===== config.mk =====
export PLATFORM = asap7
export DESIGN_NAME = itable_fetch_sequencer
export DESIGN_NICKNAME = d
export VERILOG_FILES = /design/src/rtl/itable_fetch_sequencer_pkg.sv /design/src/rtl/itable_fetch_sequencer_timer.sv /design/src/rtl/itable_fetch_sequencer.sv
export SDC_FILE = /design/constraint.sdc
export NUM_CORES = 1
export LEC_CHECK = 0
export ABC_AREA = 1
export BUFFER_PORTS_ARGS = -buffer_cell BUFx2_ASAP7_75t_R
export CORE_MARGIN = 1.5
export CORE_UTILIZATION = 55
export CORNER = BC
export CTS_CLUSTER_DIAMETER = 20
export DETAILED_ROUTE_END_ITERATION = 8
export PLACE_DENSITY = 0.81
export SYNTH_ARGS = -nofsm -noshare
export SYNTH_HDL_FRONTEND = slang
export SYNTH_SLANG_ARGS = --single-unit
export TNS_END_PERCENT = 1

===== constraint.sdc =====
# times in ps, capacitances in fF
create_clock -name CLK -period 428 [get_ports CLK]
set_clock_uncertainty 5 [all_clocks]
set_input_delay 85.6 -clock CLK [delete_from_list [all_inputs] [get_ports CLK]]
set_output_delay 85.6 -clock CLK [all_outputs]
set_load 2 [all_outputs]

===== src/rtl/itable_fetch_sequencer_pkg.sv =====
// Shared types and constants for the opcode fetch sequencer.
// The state encoding is fixed so that the decoder family can trace it.
package itable_fetch_sequencer_pkg;

  localparam int BYTE_W = 8;
  localparam logic [BYTE_W-1:0] RESET_OPCODE_DEFAULT = 8'h00;

  typedef enum logic [2:0] {
    ST_M1_REQ    = 3'd0,
    ST_DECODE    = 3'd1,
    ST_EXEC      = 3'd2,
    ST_OP_REQ    = 3'd3,
    ST_WRITEBACK = 3'd4
  } state_e;

  function automatic logic is_req_state(input state_e s);
    return (s == ST_M1_REQ) || (s == ST_OP_REQ);
  endfunction

endpackage


===== src/rtl/itable_fetch_sequencer_timer.sv =====
// Bus wait-cycle counter with terminal compare, shared by both request states.
// LIMIT of 0 never expires; the count saturates so it cannot wrap into a false expiry.
module itable_fetch_sequencer_timer #(
  parameter int LIMIT = 15
) (
  input  logic clk,
  input  logic srst,
  input  logic clear,
  input  logic inc,
  output logic expired
);

  localparam int CW = (LIMIT < 2) ? 1 : $clog2(LIMIT + 1);
  localparam logic [CW-1:0] CNT_MAX = {CW{1'b1}};

  logic [CW-1:0] count_reg;

  always_ff @(posedge clk) begin
    if (srst || clear) begin
      count_reg <= '0;
    end else if (inc && (count_reg != CNT_MAX)) begin
      count_reg <= count_reg + 1'b1;
    end
  end

  always_comb begin
    expired = (LIMIT != 0) && (count_reg == CW'(LIMIT));
  end

endmodule


===== src/rtl/itable_fetch_sequencer.sv =====
// Opcode/operand fetch sequencer feeding the decoder: latches ITABLE and its
// registered complement, sequences M1/operand-head cycles from decoder feedback.
module itable_fetch_sequencer
  import itable_fetch_sequencer_pkg::*;
#(
  parameter int                BUS_TIMEOUT  = 15,
  parameter logic [BYTE_W-1:0] RESET_OPCODE = RESET_OPCODE_DEFAULT
) (
  input  logic              CLK,
  input  logic              RESET,
  input  logic [BYTE_W-1:0] Bus_Data,
  input  logic              Bus_Ready,
  output logic              Bus_Req,
  output logic              PC_Inc,
  output logic [BYTE_W-1:0] ITABLE,
  output logic [BYTE_W-1:0] notITABLE,
  output logic              Dec_Enable,
  output logic              CM1,
  output logic [BYTE_W-1:0] Operand,
  output logic              Operand_Valid,
  output logic              Bus_Err,
  input  logic              P2_Set_CM1,
  input  logic              P2_Reset_ITABLE,
  input  logic              Pa_Ophd
);

  state_e            state_reg, state_next;
  logic [BYTE_W-1:0] itable_reg, itable_next;
  logic [BYTE_W-1:0] notitable_reg;
  logic [BYTE_W-1:0] operand_reg, operand_next;

  logic in_req, expired, req_active, accept, abort;
  logic timer_clear, timer_inc, dec_en;

  // RESET gates the strobes so a Bus_Ready in the reset cycle is never accepted.
  always_comb begin
    in_req      = is_req_state(state_reg);
    req_active  = in_req && !expired && !RESET;
    accept      = req_active && Bus_Ready;
    abort       = in_req && expired && !RESET;
    timer_clear = !in_req || accept || expired;
    timer_inc   = in_req && !Bus_Ready;
    dec_en      = (state_reg == ST_DECODE) || (state_reg == ST_EXEC) ||
                  (state_reg == ST_WRITEBACK);
  end

  itable_fetch_sequencer_timer #(
    .LIMIT (BUS_TIMEOUT)
  ) u_fetch_wait_timer (
    .clk     (CLK),
    .srst    (RESET),
    .clear   (timer_clear),
    .inc     (timer_inc),
    .expired (expired)
  );

  always_comb begin
    state_next   = state_reg;
    itable_next  = itable_reg;
    operand_next = operand_reg;

    if (dec_en && P2_Reset_ITABLE) begin
      itable_next = RESET_OPCODE;
    end

    case (state_reg)
      ST_M1_REQ: begin
        if (abort) begin
          itable_next = RESET_OPCODE;
          state_next  = ST_M1_REQ;
        end else if (accept) begin
          itable_next = Bus_Data;
          state_next  = ST_DECODE;
        end
      end
      ST_DECODE: begin
        // Operand head wins; the decoder repeats P2_Set_CM1 in WRITEBACK.
        if (Pa_Ophd) begin
          state_next = ST_OP_REQ;
        end else if (P2_Set_CM1) begin
          state_next = ST_M1_REQ;
        end else begin
          state_next = ST_EXEC;
        end
      end
      ST_EXEC: begin
        if (P2_Set_CM1) begin
          state_next = ST_M1_REQ;
        end
      end
      ST_OP_REQ: begin
        if (abort) begin
          itable_next = RESET_OPCODE;
          state_next  = ST_M1_REQ;
        end else if (accept) begin
          operand_next = Bus_Data;
          state_next   = ST_WRITEBACK;
        end
      end
      ST_WRITEBACK: begin
        state_next = P2_Set_CM1 ? ST_M1_REQ : ST_EXEC;
      end
      default: begin
        state_next = ST_M1_REQ;
      end
    endcase
  end

  // ITABLE and its complement share one edge so they can never disagree.
  always_ff @(posedge CLK) begin
    if (RESET) begin
      state_reg     <= ST_M1_REQ;
      itable_reg    <= RESET_OPCODE;
      notitable_reg <= ~RESET_OPCODE;
      operand_reg   <= '0;
    end else begin
      state_reg     <= state_next;
      itable_reg    <= itable_next;
      notitable_reg <= ~itable_next;
      operand_reg   <= operand_next;
    end
  end

  always_comb begin
    Bus_Req       = req_active;
    PC_Inc        = accept;
    Bus_Err       = abort;
    CM1           = (state_reg == ST_M1_REQ);
    Dec_Enable    = dec_en;
    Operand_Valid = (state_reg == ST_WRITEBACK) && !RESET;
    ITABLE        = itable_reg;
    notITABLE     = notitable_reg;
    Operand       = operand_reg;
  end

endmodule


# --- Yosys cells after proc, flatten, opt, wreduce, memory -nomap -nowiden ---
# Index checks and enable logic that the tools add are counted.
totals:
  reg_bits: 31
  inputBits: 14
  out_inout_bits: 30
  word_cells: 52
op_classes:
  n_addsub: 1
  eq_ne: 9
  n_mux: 13
  bitwise: 2
  reduce_logical: 22
ops:
  columns: ["operator", "count"]
  rows:
  - ["$mux W8", 4]
  - ["$pmux W8 S2", 1]
  - ["$mux W3", 5]
  - ["$pmux W3 S5", 1]
  - ["$logic_and A1 B1 Y1", 9]
  - ["$not A8 Y8", 1]
  - ["$eq A3 B2 Y1 const B", 2]
  - ["$logic_or A1 B1 Y1", 6]
  - ["$reduce_and A3 Y1", 2]
  - ["$add A4 B1 Y4 const B", 1]
  - ["$eq A4 B4 Y1 const B", 1]
  - ["$logic_not A1 Y1", 4]
  - ["$mux W2", 2]
  - ["$ne A4 B4 Y1 const B", 1]
  - ["$eq A3 B1 Y1 const B", 1]
  - ["$eq A3 B3 Y1 const B", 1]
  - ["$logic_not A3 Y1", 1]
  - ["$ne A3 B2 Y1 const B", 1]
  - ["$ne A3 B3 Y1 const B", 1]
  - ["$ne A2 B2 Y1 const B", 1]
  - ["$not A1 Y1", 1]

# --- Logic depth before layout (Yosys ltp) ---
# Gate-level depths: netlist of run 1.
depth:
  ltp_word: 9
  mapped_depth: 11
  mapped_depth_nobuf: 9

# --- By module ---
# From an unflattened synthesis of run 1, not the netlist that was laid out.
unflattened:
  cells_unflattened: 250
  area_unflattened_um2: 30.531
by_module_without_submodules:
  columns: ["module", "n_inst", "cells_per_inst", "area_each_um2", "seq_area_each_um2"]
  rows:
  - ["itable_fetch_sequencer", 1, 223, 26.958, 7.873]
  - ["itable_fetch_sequencer_timer", 1, 27, 3.572, 1.166]

# --- Worst setup path after synthesis of run 1 ---
# No wires, ideal clock.
synth_timing:
  kind: "input-to-output"
  start: "in RESET"
  end: "out Operand_Valid"
  t_arrival_ps: 179.0
  required_ps: 337.4
  setup_slack_ps: 158.4
  stages: 4
  n_path_buf: 3
  path_cell_list: "BUFx2 BUFx2 BUFx2 NOR2x1"
synth_between:
  elab_chain_cells: 2
synth_rtl:
  columns: ["element", "line_no", "source"]
  rows:
  - ["start, declared", "itable_fetch_sequencer.sv:10", "input logic RESET,"]
  - ["$logic_not A1 Y1", "itable_fetch_sequencer.sv:130", "Operand_Valid = (state_reg == ST_WRITEBACK) && !RESET;"]
  - ["$logic_and A1 B1 Y1", "itable_fetch_sequencer.sv:130", null]
  - ["end, declared", "itable_fetch_sequencer.sv:20", "output logic Operand_Valid,"]
# No other way between the ends.

# --- Worst setup path in the final report of run 1 ---
layout_timing:
  start: "reg state_reg[2]"
  end: "out PC_Inc"
layout_between:
  elab_chain_cells: 5
  word_cells_on_any_way: 6
  cone_classes: "eq/ne (1); reduce/logical (5)"
layout_rtl:
  columns: ["element", "line_no", "source"]
  rows:
  - ["start, declared", "itable_fetch_sequencer.sv:27", "state_e state_reg, state_next;"]
  - ["start signal, assigned", "itable_fetch_sequencer.sv:117", "state_reg <= state_next;"]
  - ["$eq A3 B2 Y1 or $logic_not A3 Y1 (tied branches)", "itable_fetch_sequencer_pkg.sv:17", "return (s == ST_M1_REQ) || (s == ST_OP_REQ);"]
  - ["$logic_or A1 B1 Y1 (*)", "itable_fetch_sequencer_pkg.sv:17", null]
  - ["$logic_and A1 B1 Y1 (*) (2 in series)", "itable_fetch_sequencer.sv:38", "req_active = in_req && !expired && !RESET;"]
  - ["$logic_and A1 B1 Y1 (*)", "itable_fetch_sequencer.sv:39", "accept = req_active && Bus_Ready;"]
  - ["end, declared", "itable_fetch_sequencer.sv:14", "output logic PC_Inc,"]
# Every way passes the cells marked *; elsewhere a longest branch is shown, timed or not.

==> results of run 1 <==
==> layer usage <==
layer / GRT usage (%) / wire [um]
M7: 0 / 0
M6: 0 / 0
M5: 2.50 / 24
M4: 2.70 / 40
M3: 11.1 / 212
M2: 14.1 / 197
==> worst register-to-register path, stage by stage, from the launching register on <==
cell and delay [ps]:
DFFHQNx1 56, INVx1 26, NOR3x2 20, NOR2x1 23, OAI21x1 45, INVx1 56
OAI21x1 16, OAI21x1 9, NAND2x1 10
==> worst max path at each step <==
stage / endpoint / slack [ps] / cells past startpoint
after floorplan: Operand_Valid / 158 / 4
after global placement: notITABLE[7]$_SDFF_PP1_ / 91 / 9
after detailed placement: notITABLE[0]$_SDFF_PP1_ / 90 / 9
after CTS: PC_Inc / 105 / 5
after global routing: PC_Inc / 94 / 5
final: PC_Inc / 105 / 5
==> layout by cell type (no fill, tap or decap), types with 2 or more instances in the layout <==
cell and instances:
NOR2x2 5, NAND3x1 12, DFFHQNx1 31, INVx1 50
AOI21x1 19, NAND2x1 37, AO21x1 10, OAI21x1 20
NAND2x2 3, NOR2x1 25, BUFx2 48, NOR3x2 2
==> kinds of logic after synthesis <==
group	after synthesis	share of synthesized area, %
flops	31	32.3
compound gates	51	20.2
simple gates	88	33.9
buf+inv	62	12.5
xor+xnor	2	1.15
==> through the flow <==
step                      power [uW]  util [%]  hold WS, ps  instance area [um^2]
final                            368      67.3         41.1                  32.1
after detailed placement         299      65.8         40.7                  31.4
after CTS                        370      67.3         41.2                  32.1
after global placement           298      65.8         40.4                  31.4
after floorplan                  278         -         38.8                  27.9
after global routing             381      67.3         43.5                  32.1
==> power by group through the flow <==
stage	clock [uW]	combinational (uW)	sequential, uW
3_3_place_gp	0	156	142
3_5_place_dp	0	157	142
6_report	74.6	156	137
5_1_grt	78.6	164	138
4_1_cts	75.3	158	137
2_1_floorplan	0	141	137
==> layout make-up <==
class                           count  area (um^2)  share of cell area (%)
Timing Repair Buffer               44         3.22                    10.0
Inverter                           51         2.26                    7.04
Multi-Input combinational cell    141         15.4                    48.0
Clock buffer                        7        0.714                    2.22
Tap cell                           50         1.46                    4.54
Sequential cell                    31         9.04                    28.1
==> impl_metrics.yaml, run 1 <==
critical_path:
  crit_slowest_cell: "DFFHQNx1"
  rr_endpoint: "notITABLE[0]$_SDFF_PP1_"
  slowest_delay_ps: 54
  crit_start: "state_reg[2]$_SDFFE_PP0P_"
  r2r_start: "state_reg[2]$_SDFFE_PP0P_"
  worstPathCellList: "INVx1 -> NOR3x2 -> OAI21x1 -> NOR3x2 -> BUFx2"
  worstSetupEndpointType: "output pin"
  crit_path_start_kind: "flip-flop"
  reg2reg_depth: 8
  critPathKind: "flip-flop to output pin"
  cp_top_family: "buffers and inverters"
  critPathBufInv: 2
  rrSetupSlack_ps: 151
  crit_fanout: 10
  crit_required_ps: 337
  crit_arrival_ps: 233
  cp_common_cell: "NOR3x2"
die:
  die_area_um2: 103
  start_util_pct: 58.5
  die_height_um: 10.1
  pin_count: 44
  core_area_um2: 47.7
  fp.dieW_um: 10.1
  row_count: 25
cts:
  htreeDepth: 2
  cts_setup_buffers: 0
  holdBufCountCts: 0
  cts_resized: 0
  cts.sinks: 31
  cts_tree: "built"
  numCtsBuffers: 5
  cts_buffer_depth: 2
  cts_root_buffer: "BUFx2"
  clock_latency_ps: 37
  path_clk_slew_ps: 22
placement:
  gp_congestion: 0.521
  placed_cells: 317
  portBuffers: 43
  pre_cts_slack_ps: 89.8
  hpwl_um: 382
timing:
  grt_setup_unrepaired: "false"
  post-route-min-period_ps: 323
  fmax_mhz: 3090
  setup_ws_ps: 105
  final_max_slew_viol_count: 0
  tns_ps: 0
  final-setup-viol-count: 0
  fin_crit_sh_pct: 75.6
  max_slew_margin_pct: 56.6
  hold_violations: 0
  worst_pin_slew_ps: 139
pwr:
  switching_share_pct: 40.6
  p_clk_share_pct: 20.3
  switchingPower_uw: 150
  p_leak_uw: 0.0187
  p_seq_share_pct: 37.3
  ir_drop_mv: 2.72
  combPwrFrac_pct: 42.4
  power.density_nw_per_um2: 11500
  p_int_uw: 218
global_route:
  groute.usage.overall_pct: 6.19
  grt_overflow: 0
  grt_max_degree: 23
  grt_pass1_vias: 1729
  grt_pass1_wl_um: 807
detailed_routing:
  wl_um: 474
  drt-wirelength-per-cell_um: 1.46
  viasPerCell: 5.69
  via_count: 1845
  drc: 0
  drt_first_pass_iters: 3
  ant_nets: 0
  drt-initial-drc-count: 22
finish:
  final_nets: 288
  antennaDiodeCount: 0
  fillCellCount: 281
  drive_above_1_share_pct: 24.8
  fin_cells: 324
  area_delta_synth_final_pct: 14.9
outcome:
  status: "finished clean"
yosys:
  synth_cell_type_count: 24
  synthTopCellsByCount: "INVx1 (50), NAND2x1 (37), DFFHQNx1 (31), NOR2x1 (25), OAI21x1 (20)"
  synth.area.top_cells: "DFFHQNx1 (32%), NAND2x1 (12%), OAI21x1 (8.3%)"
  synth-seq-cells: 31
  syn-instance-count: 234
  async_flop_share_pct: 0
  yosysSeqAreaShare_pct: 32.3
  synth_top_area_cell: "DFFHQNx1"
  yosys.cell_count.top_type: "INVx1"
  synth.avg_cell_area_um2: 0.119
  synth_top_area_share_pct: 32.3
  mappedNetlistNets: 248
  netlist_area_um2: 28.0
  synth_top_flop_cell: "DFFHQNx1"
  yosys_warnings: 1
job:
  drv_cap: 0
min_path:
  hold_path_class: "flip-flop to flip-flop"
  hold_path_depth: 2
  worstHoldStart: "Operand[4]$_SDFFE_PP0P_"
  min_to: "Operand[4]$_SDFFE_PP0P_"
Power figures use the tool's default switching activity.
==> inputs of run 2 (changes only) <==
--- a/config.mk
+++ b/config.mk
@@ -8,11 +8,11 @@
 export ABC_AREA = 1
 export BUFFER_PORTS_ARGS = -buffer_cell BUFx2_ASAP7_75t_R
 export CORE_MARGIN = 1.5
-export CORE_UTILIZATION = 55
+export CORE_UTILIZATION = 50
 export CORNER = BC
 export CTS_CLUSTER_DIAMETER = 20
 export DETAILED_ROUTE_END_ITERATION = 8
-export PLACE_DENSITY = 0.81
+export PLACE_DENSITY = 0.77
 export SYNTH_ARGS = -nofsm -noshare
 export SYNTH_HDL_FRONTEND = slang
 export SYNTH_SLANG_ARGS = --single-unit
==> constraint.sdc (replaced) <==
# times in ps, capacitances in fF
create_clock -name CLK -period 280 [get_ports CLK]
set_clock_uncertainty 5 [all_clocks]
set_input_delay 56 -clock CLK [delete_from_list [all_inputs] [get_ports CLK]]
set_output_delay 56 -clock CLK [all_outputs]
set_load 2 [all_outputs]
==> run 2 against run 1 <==
  * Count of clock-buffer cells in the layout stayed put
  * Largest power group unchanged
  * Critical path depth unchanged
  * Total power increased by 58%
  * Worst hold slack worse by 11 ps
==> impl_metrics.yaml, run 2 (synthesis results as in run 1) <==
critical_path:
  rrSetupSlack_ps: 46
  crit_arrival_ps: 212
  worstPathCellList: "INVx3 -> NOR2x2 -> OAI21x1 -> NOR3x2 -> BUFx2"
  crit_slowest_cell: "DFFHQNx2"
  worstSetupEndpointType: "output pin"
  slowest_delay_ps: 59
  critPathBufInv: 2
  reg2reg_depth: 9
  crit_fanout: 10
  critPathKind: "flip-flop to output pin"
  cp_num_cells: 5
  crit_path_start_kind: "flip-flop"
  crit_required_ps: 219
  cp_top_family: "flip-flops"
pwr:
  p_total_uw: 583
  switchingPower_uw: 235
  ir_drop_mv: 4.44
  p_seq_share_pct: 35.9
  combPwrFrac_pct: 43.6
  p_clk_share_pct: 20.5
  p_int_uw: 348
  switching_share_pct: 40.3
  power.density_nw_per_um2: 17400
  p_leak_uw: 0.0200
timing:
  final_max_slew_viol_count: 0
  final-setup-viol-count: 0
  post-route-min-period_ps: 273
  worst_pin_slew_ps: 82.4
  max_slew_margin_pct: 74.3
  tns_ps: 0
  fin_crit_sh_pct: 97.4
  fmax_mhz: 3670
  hold_violations: 0
  grt_setup_unrepaired: "false"
  setup_ws_ps: 7.17
die:
  pin_count: 44
  core_area_um2: 54.3
  start_util_pct: 51.4
  row_count: 27
  die_height_um: 10.5
  die_area_um2: 110
  fp.dieW_um: 10.5
global_route:
  use_m3_pct: 10.6
  grt_max_degree: 18
  grt_pass1_wl_um: 793
  groute.usage.overall_pct: 5.55
  grt_overflow: 0
  top_usage_layer: "M2"
  use_m4_pct: 2.26
  grt_util_m2_pct: 11.6
  grt_pass1_vias: 1737
detailed_routing:
  wl_um: 482
  dr_wl_m4_um: 36
  drc: 0
  via_count: 1850
  ant_nets: 0
  route.m3.wl_um: 221
  drt-wirelength-per-cell_um: 1.41
  wl_m2_um: 192
  drt_first_pass_iters: 2
  drt-initial-drc-count: 5
  viasPerCell: 5.39
outcome:
  status: "finished clean"
placement:
  gp_congestion: 0.529
  placed_area_um2: 31.9
  pre_cts_slack_ps: 37.9
  hpwl_um: 381
  portBuffers: 43
cts:
  clock_latency_ps: 38
  cts.sinks: 31
  path_clk_slew_ps: 24
  cts_root_buffer: "BUFx2"
  numCtsBuffers: 5
  cts_tree: "built"
  htreeDepth: 2
  cts_buffer_depth: 2
finish:
  final_nets: 302
  area_delta_synth_final_pct: 20.1
  final_util_pct: 61.8
  final_common_cell: "INVx1"
  drive_above_1_share_pct: 29.4
  antennaDiodeCount: 0
  final_cell_mix: "INVx1 (50), BUFx2 (48), NAND2x1 (37)"
  final_area_um2: 33.6
min_path:
  hold_path_class: "input port to flip-flop"
  hold_path_depth: 3
job:
  drv_cap: 0
==> run 2: cell count changes in the layout (fill, tap and decap cells not counted) <==
cell      delta
BUFx3       +14
DFFHQNx2     +2
INVx3        +1
DFFHQNx1     -2
==> run 2: final timing paths <==
kind,startpoint,endpoint
hold reg to reg,u_fetch_wait_timer.count_reg[0]$_SDFFE_PP0P_,u_fetch_wait_timer.count_reg[0]$_SDFFE_PP0P_
setup / recovery,state_reg[0]$_SDFFE_PP0P_,PC_Inc
setup reg to reg,state_reg[0]$_SDFFE_PP0P_,notITABLE[7]$_SDFF_PP1_
hold / removal,Bus_Data[5],Operand[5]$_SDFFE_PP0P_
==> run 2: tightest hold or removal path: stages <==
cell    delay [ps]
BUFx2           14
NOR2x1           8
NOR2x1           8
==> run 2: layout make-up <==
cell class | count | area (um^2)
clock buffers | 7 | 0.714
clock inverters | 1 | 0.0729
fillers | 304 | 20.8
inverters | 51 | 2.26
multi-input cells | 141 | 15.4
flip-flops and latches | 31 | 9.07
well taps | 54 | 1.57
repair buffers | 58 | 4.45
==> run 2: power groups by stage <==
stage          sequential [uW]  clock (uW)  combinational, uW
4_1_cts                    210         122                244
6_report                   209         119                254
3_5_place_dp               217           0                244
2_1_floorplan              210           0                215
5_1_grt                    210         126                268
3_3_place_gp               216           0                243
==> run 2: what timing repair did <==
item | in CTS | in global routing
hold buffers | 0 | 0
setup buffers | 0 | 10
resized for setup | 2 | 0
gates cloned | 0 | 0
setup endpoints to repair | 1 | 1
pin swaps | 0 | 1
==> run 2: metrics by stage <==
step	hold WS (ps)	std cells
global route	28.1	343
global placement	40.1	325
floorplan	38.8	234
detailed placement	40.1	325
CTS	29.0	333
finish	29.8	343
==> run 2: routing by layer <==
layer  share of wire (%)  vias up
M3                    46       75
M6                     0        0
M1                     -      814
M4                   7.5       30
M5                   6.2        0
M7                     0        -
M2                    40      931
==> inputs of run 3 (changes only) <==
--- a/config.mk
+++ b/config.mk
@@ -5,14 +5,13 @@
 export SDC_FILE = /design/constraint.sdc
 export NUM_CORES = 1
 export LEC_CHECK = 0
-export ABC_AREA = 1
 export BUFFER_PORTS_ARGS = -buffer_cell BUFx2_ASAP7_75t_R
 export CORE_MARGIN = 1.5
-export CORE_UTILIZATION = 50
+export CORE_UTILIZATION = 49
 export CORNER = BC
 export CTS_CLUSTER_DIAMETER = 20
 export DETAILED_ROUTE_END_ITERATION = 8
-export PLACE_DENSITY = 0.77
+export PLACE_DENSITY = 0.78
 export SYNTH_ARGS = -nofsm -noshare
 export SYNTH_HDL_FRONTEND = slang
 export SYNTH_SLANG_ARGS = --single-unit
==> run 3 against run 2 <==
  * Critical path depth fell by 2
  * Via count fell by 12%
  * Synthesized cell count fell by 27%
  * Global-route usage fell by 0.14 points
  * Register-to-register slack improved by 15 ps
  * Sequential share of layout area rose by 5.2 points
  * Synthesized area fell by 16%
  * Combinational power fell by 42%
  * Non-clock buffer count fell by 11
  * Critical path type unchanged
  * Critical endpoint unchanged
  * Highest routed layer unchanged
==> impl_metrics.yaml, run 3 <==
finish:
  final_util_pct: 60.5
  fin_cells: 264
  final_common_cell: "BUFx2"
  final_cell_mix: "BUFx2 (50), INVx1 (33), DFFHQNx1 (31)"
  antennaDiodeCount: 0
  final_area_um2: 28.0
  area_delta_synth_final_pct: 19.7
  drive_above_1_share_pct: 38.3
  final_nets: 227
yosys:
  synth.area.top_cells: "DFFHQNx1 (39%), NOR3x1 (12%), AOI211x1 (6.7%)"
  synthTopCellsByCount: "INVx1 (33), DFFHQNx1 (31), NOR3x1 (18), AND3x1 (15)"
  syn-instance-count: 170
  synth-seq-cells: 31
  yosys_warnings: 1
  async_flop_share_pct: 0
  synth_cell_type_count: 31
  synth_top_flop_cell: "DFFHQNx1"
  synth_top_area_cell: "DFFHQNx1"
  mappedNetlistNets: 184
  netlist_area_um2: 23.4
  synth.avg_cell_area_um2: 0.138
  yosys.cell_count.top_type: "INVx1"
  yosysSeqAreaShare_pct: 38.6
  synth_top_area_share_pct: 38.6
timing:
  final_max_slew_viol_count: 0
  hold_violations: 0
  fin_hold_ws_ps: 33.9
  grt_setup_unrepaired: "false"
  tns_ps: 0
  fmax_mhz: 3670
  fin_crit_sh_pct: 97.4
  final-setup-viol-count: 0
  worst_pin_slew_ps: 58.1
  post-route-min-period_ps: 273
  max_slew_margin_pct: 81.8
pwr:
  p_leak_uw: 0.0175
  ir_drop_mv: 3.13
  power.density_nw_per_um2: 16500
critical_path:
  crit_path_start_kind: "flip-flop"
  critPathBufInv: 1
  crit_arrival_ps: 212
  crit_fanout: 17
  cp_top_family: "simple AND/OR/NAND/NOR gates"
  worstSetupEndpointType: "output pin"
  critPathKind: "flip-flop to output pin"
  crit_required_ps: 219
  crit_slowest_cell: "DFFHQNx1"
  slowest_delay_ps: 54
  worstPathCellList: "OR4x2 -> AND5x2 -> BUFx2"
die:
  die_area_um2: 98.2
  core_area_um2: 46.3
  die_height_um: 9.91
  fp.dieW_um: 9.91
  start_util_pct: 50.6
  row_count: 25
  pin_count: 44
cts:
  numCtsBuffers: 5
  path_clk_slew_ps: 21
  cts_setup_buffers: 0
  holdBufCountCts: 0
  cts_buffer_depth: 2
  cts.sinks: 31
  clock_latency_ps: 36
  cts_tree: "built"
  cts_resized: 0
  htreeDepth: 2
  cts_root_buffer: "BUFx2"
detailed_routing:
  drt-wirelength-per-cell_um: 1.61
  drt-initial-drc-count: 60
  wl_um: 426
  ant_nets: 0
  drt_first_pass_iters: 2
  drc: 0
  via_count: 1633
  viasPerCell: 6.19
placement:
  placed_cells: 256
  gp_congestion: 0.489
  hpwl_um: 338
  placed_area_um2: 27.3
  portBuffers: 43
outcome:
  status: "finished clean"
global_route:
  grt_overflow: 0
  groute.usage.overall_pct: 5.41
  grt_max_degree: 18
  grt_pass1_wl_um: 686
  grt_pass1_vias: 1558
job:
  drv_cap: 0
min_path:
  hold_path_class: "input port to flip-flop"
## run 3: cell families (layout without fill, tap and decap cells)
logic type,after synthesis,count (layout),share of synthesized area [%]
AOI/OAI and AO/OA,34,34,18.2
xor gates and xnor gates,2,2,1.43
adders and majority gates,1,1,0.560
buffers and inverters,44,88,11.0
DFF,31,31,38.6
and+or+nand+nor,58,58,30.1
## run 3: final timing paths
check                                                     from                                            to  slack [ps]  cells after the start
hold reg to reg   u_fetch_wait_timer.count_reg[3]$_SDFFE_PP0P_  u_fetch_wait_timer.count_reg[3]$_SDFFE_PP0P_          35                      1
setup / recovery  u_fetch_wait_timer.count_reg[0]$_SDFFE_PP0P_                                        PC_Inc           7                      3
setup reg to reg  u_fetch_wait_timer.count_reg[0]$_SDFFE_PP0P_                          ITABLE[1]$_SDFF_PP0_          61                      5
hold / removal                                     Bus_Data[7]                       Operand[7]$_SDFFE_PP0P_          34                      2
## run 3: per-layer routing
metal	track usage, %	up-vias	routed length, um	part of all wire (%)
M7	0	-	0	0
M6	0	0	0	0
M5	3.06	0	28	6.6
M4	2.10	33	35	8.2
M3	10.8	87	205	48
M2	10.4	848	157	37
M1	-	665	-	-
## run 3: per-stage QoR
step | power (uW) | setup WS, ps
final | 462 | 7.37
after global routing | 474 | 2.90
after CTS | 463 | 9.16
after detailed placement | 356 | 52.0
after global placement | 355 | 53.5
after floorplan | 334 | 71.8
## run 3: cell type report
type / instances / area (um^2)
sequential: 31 / 9.04
clock buffer: 8 / 0.744
tap: 50 / 1.46
timing repair buffer: 47 / 3.54
fill: 247 / 18.3
multi-input combinational: 95 / 11.8
inverter: 33 / 1.44
## run 3: report_power, final
group          switching (uW)  internal, uW
combinational            82.5          64.8
clock                    55.9          57.0
sequential               12.9           188
total                     151           310
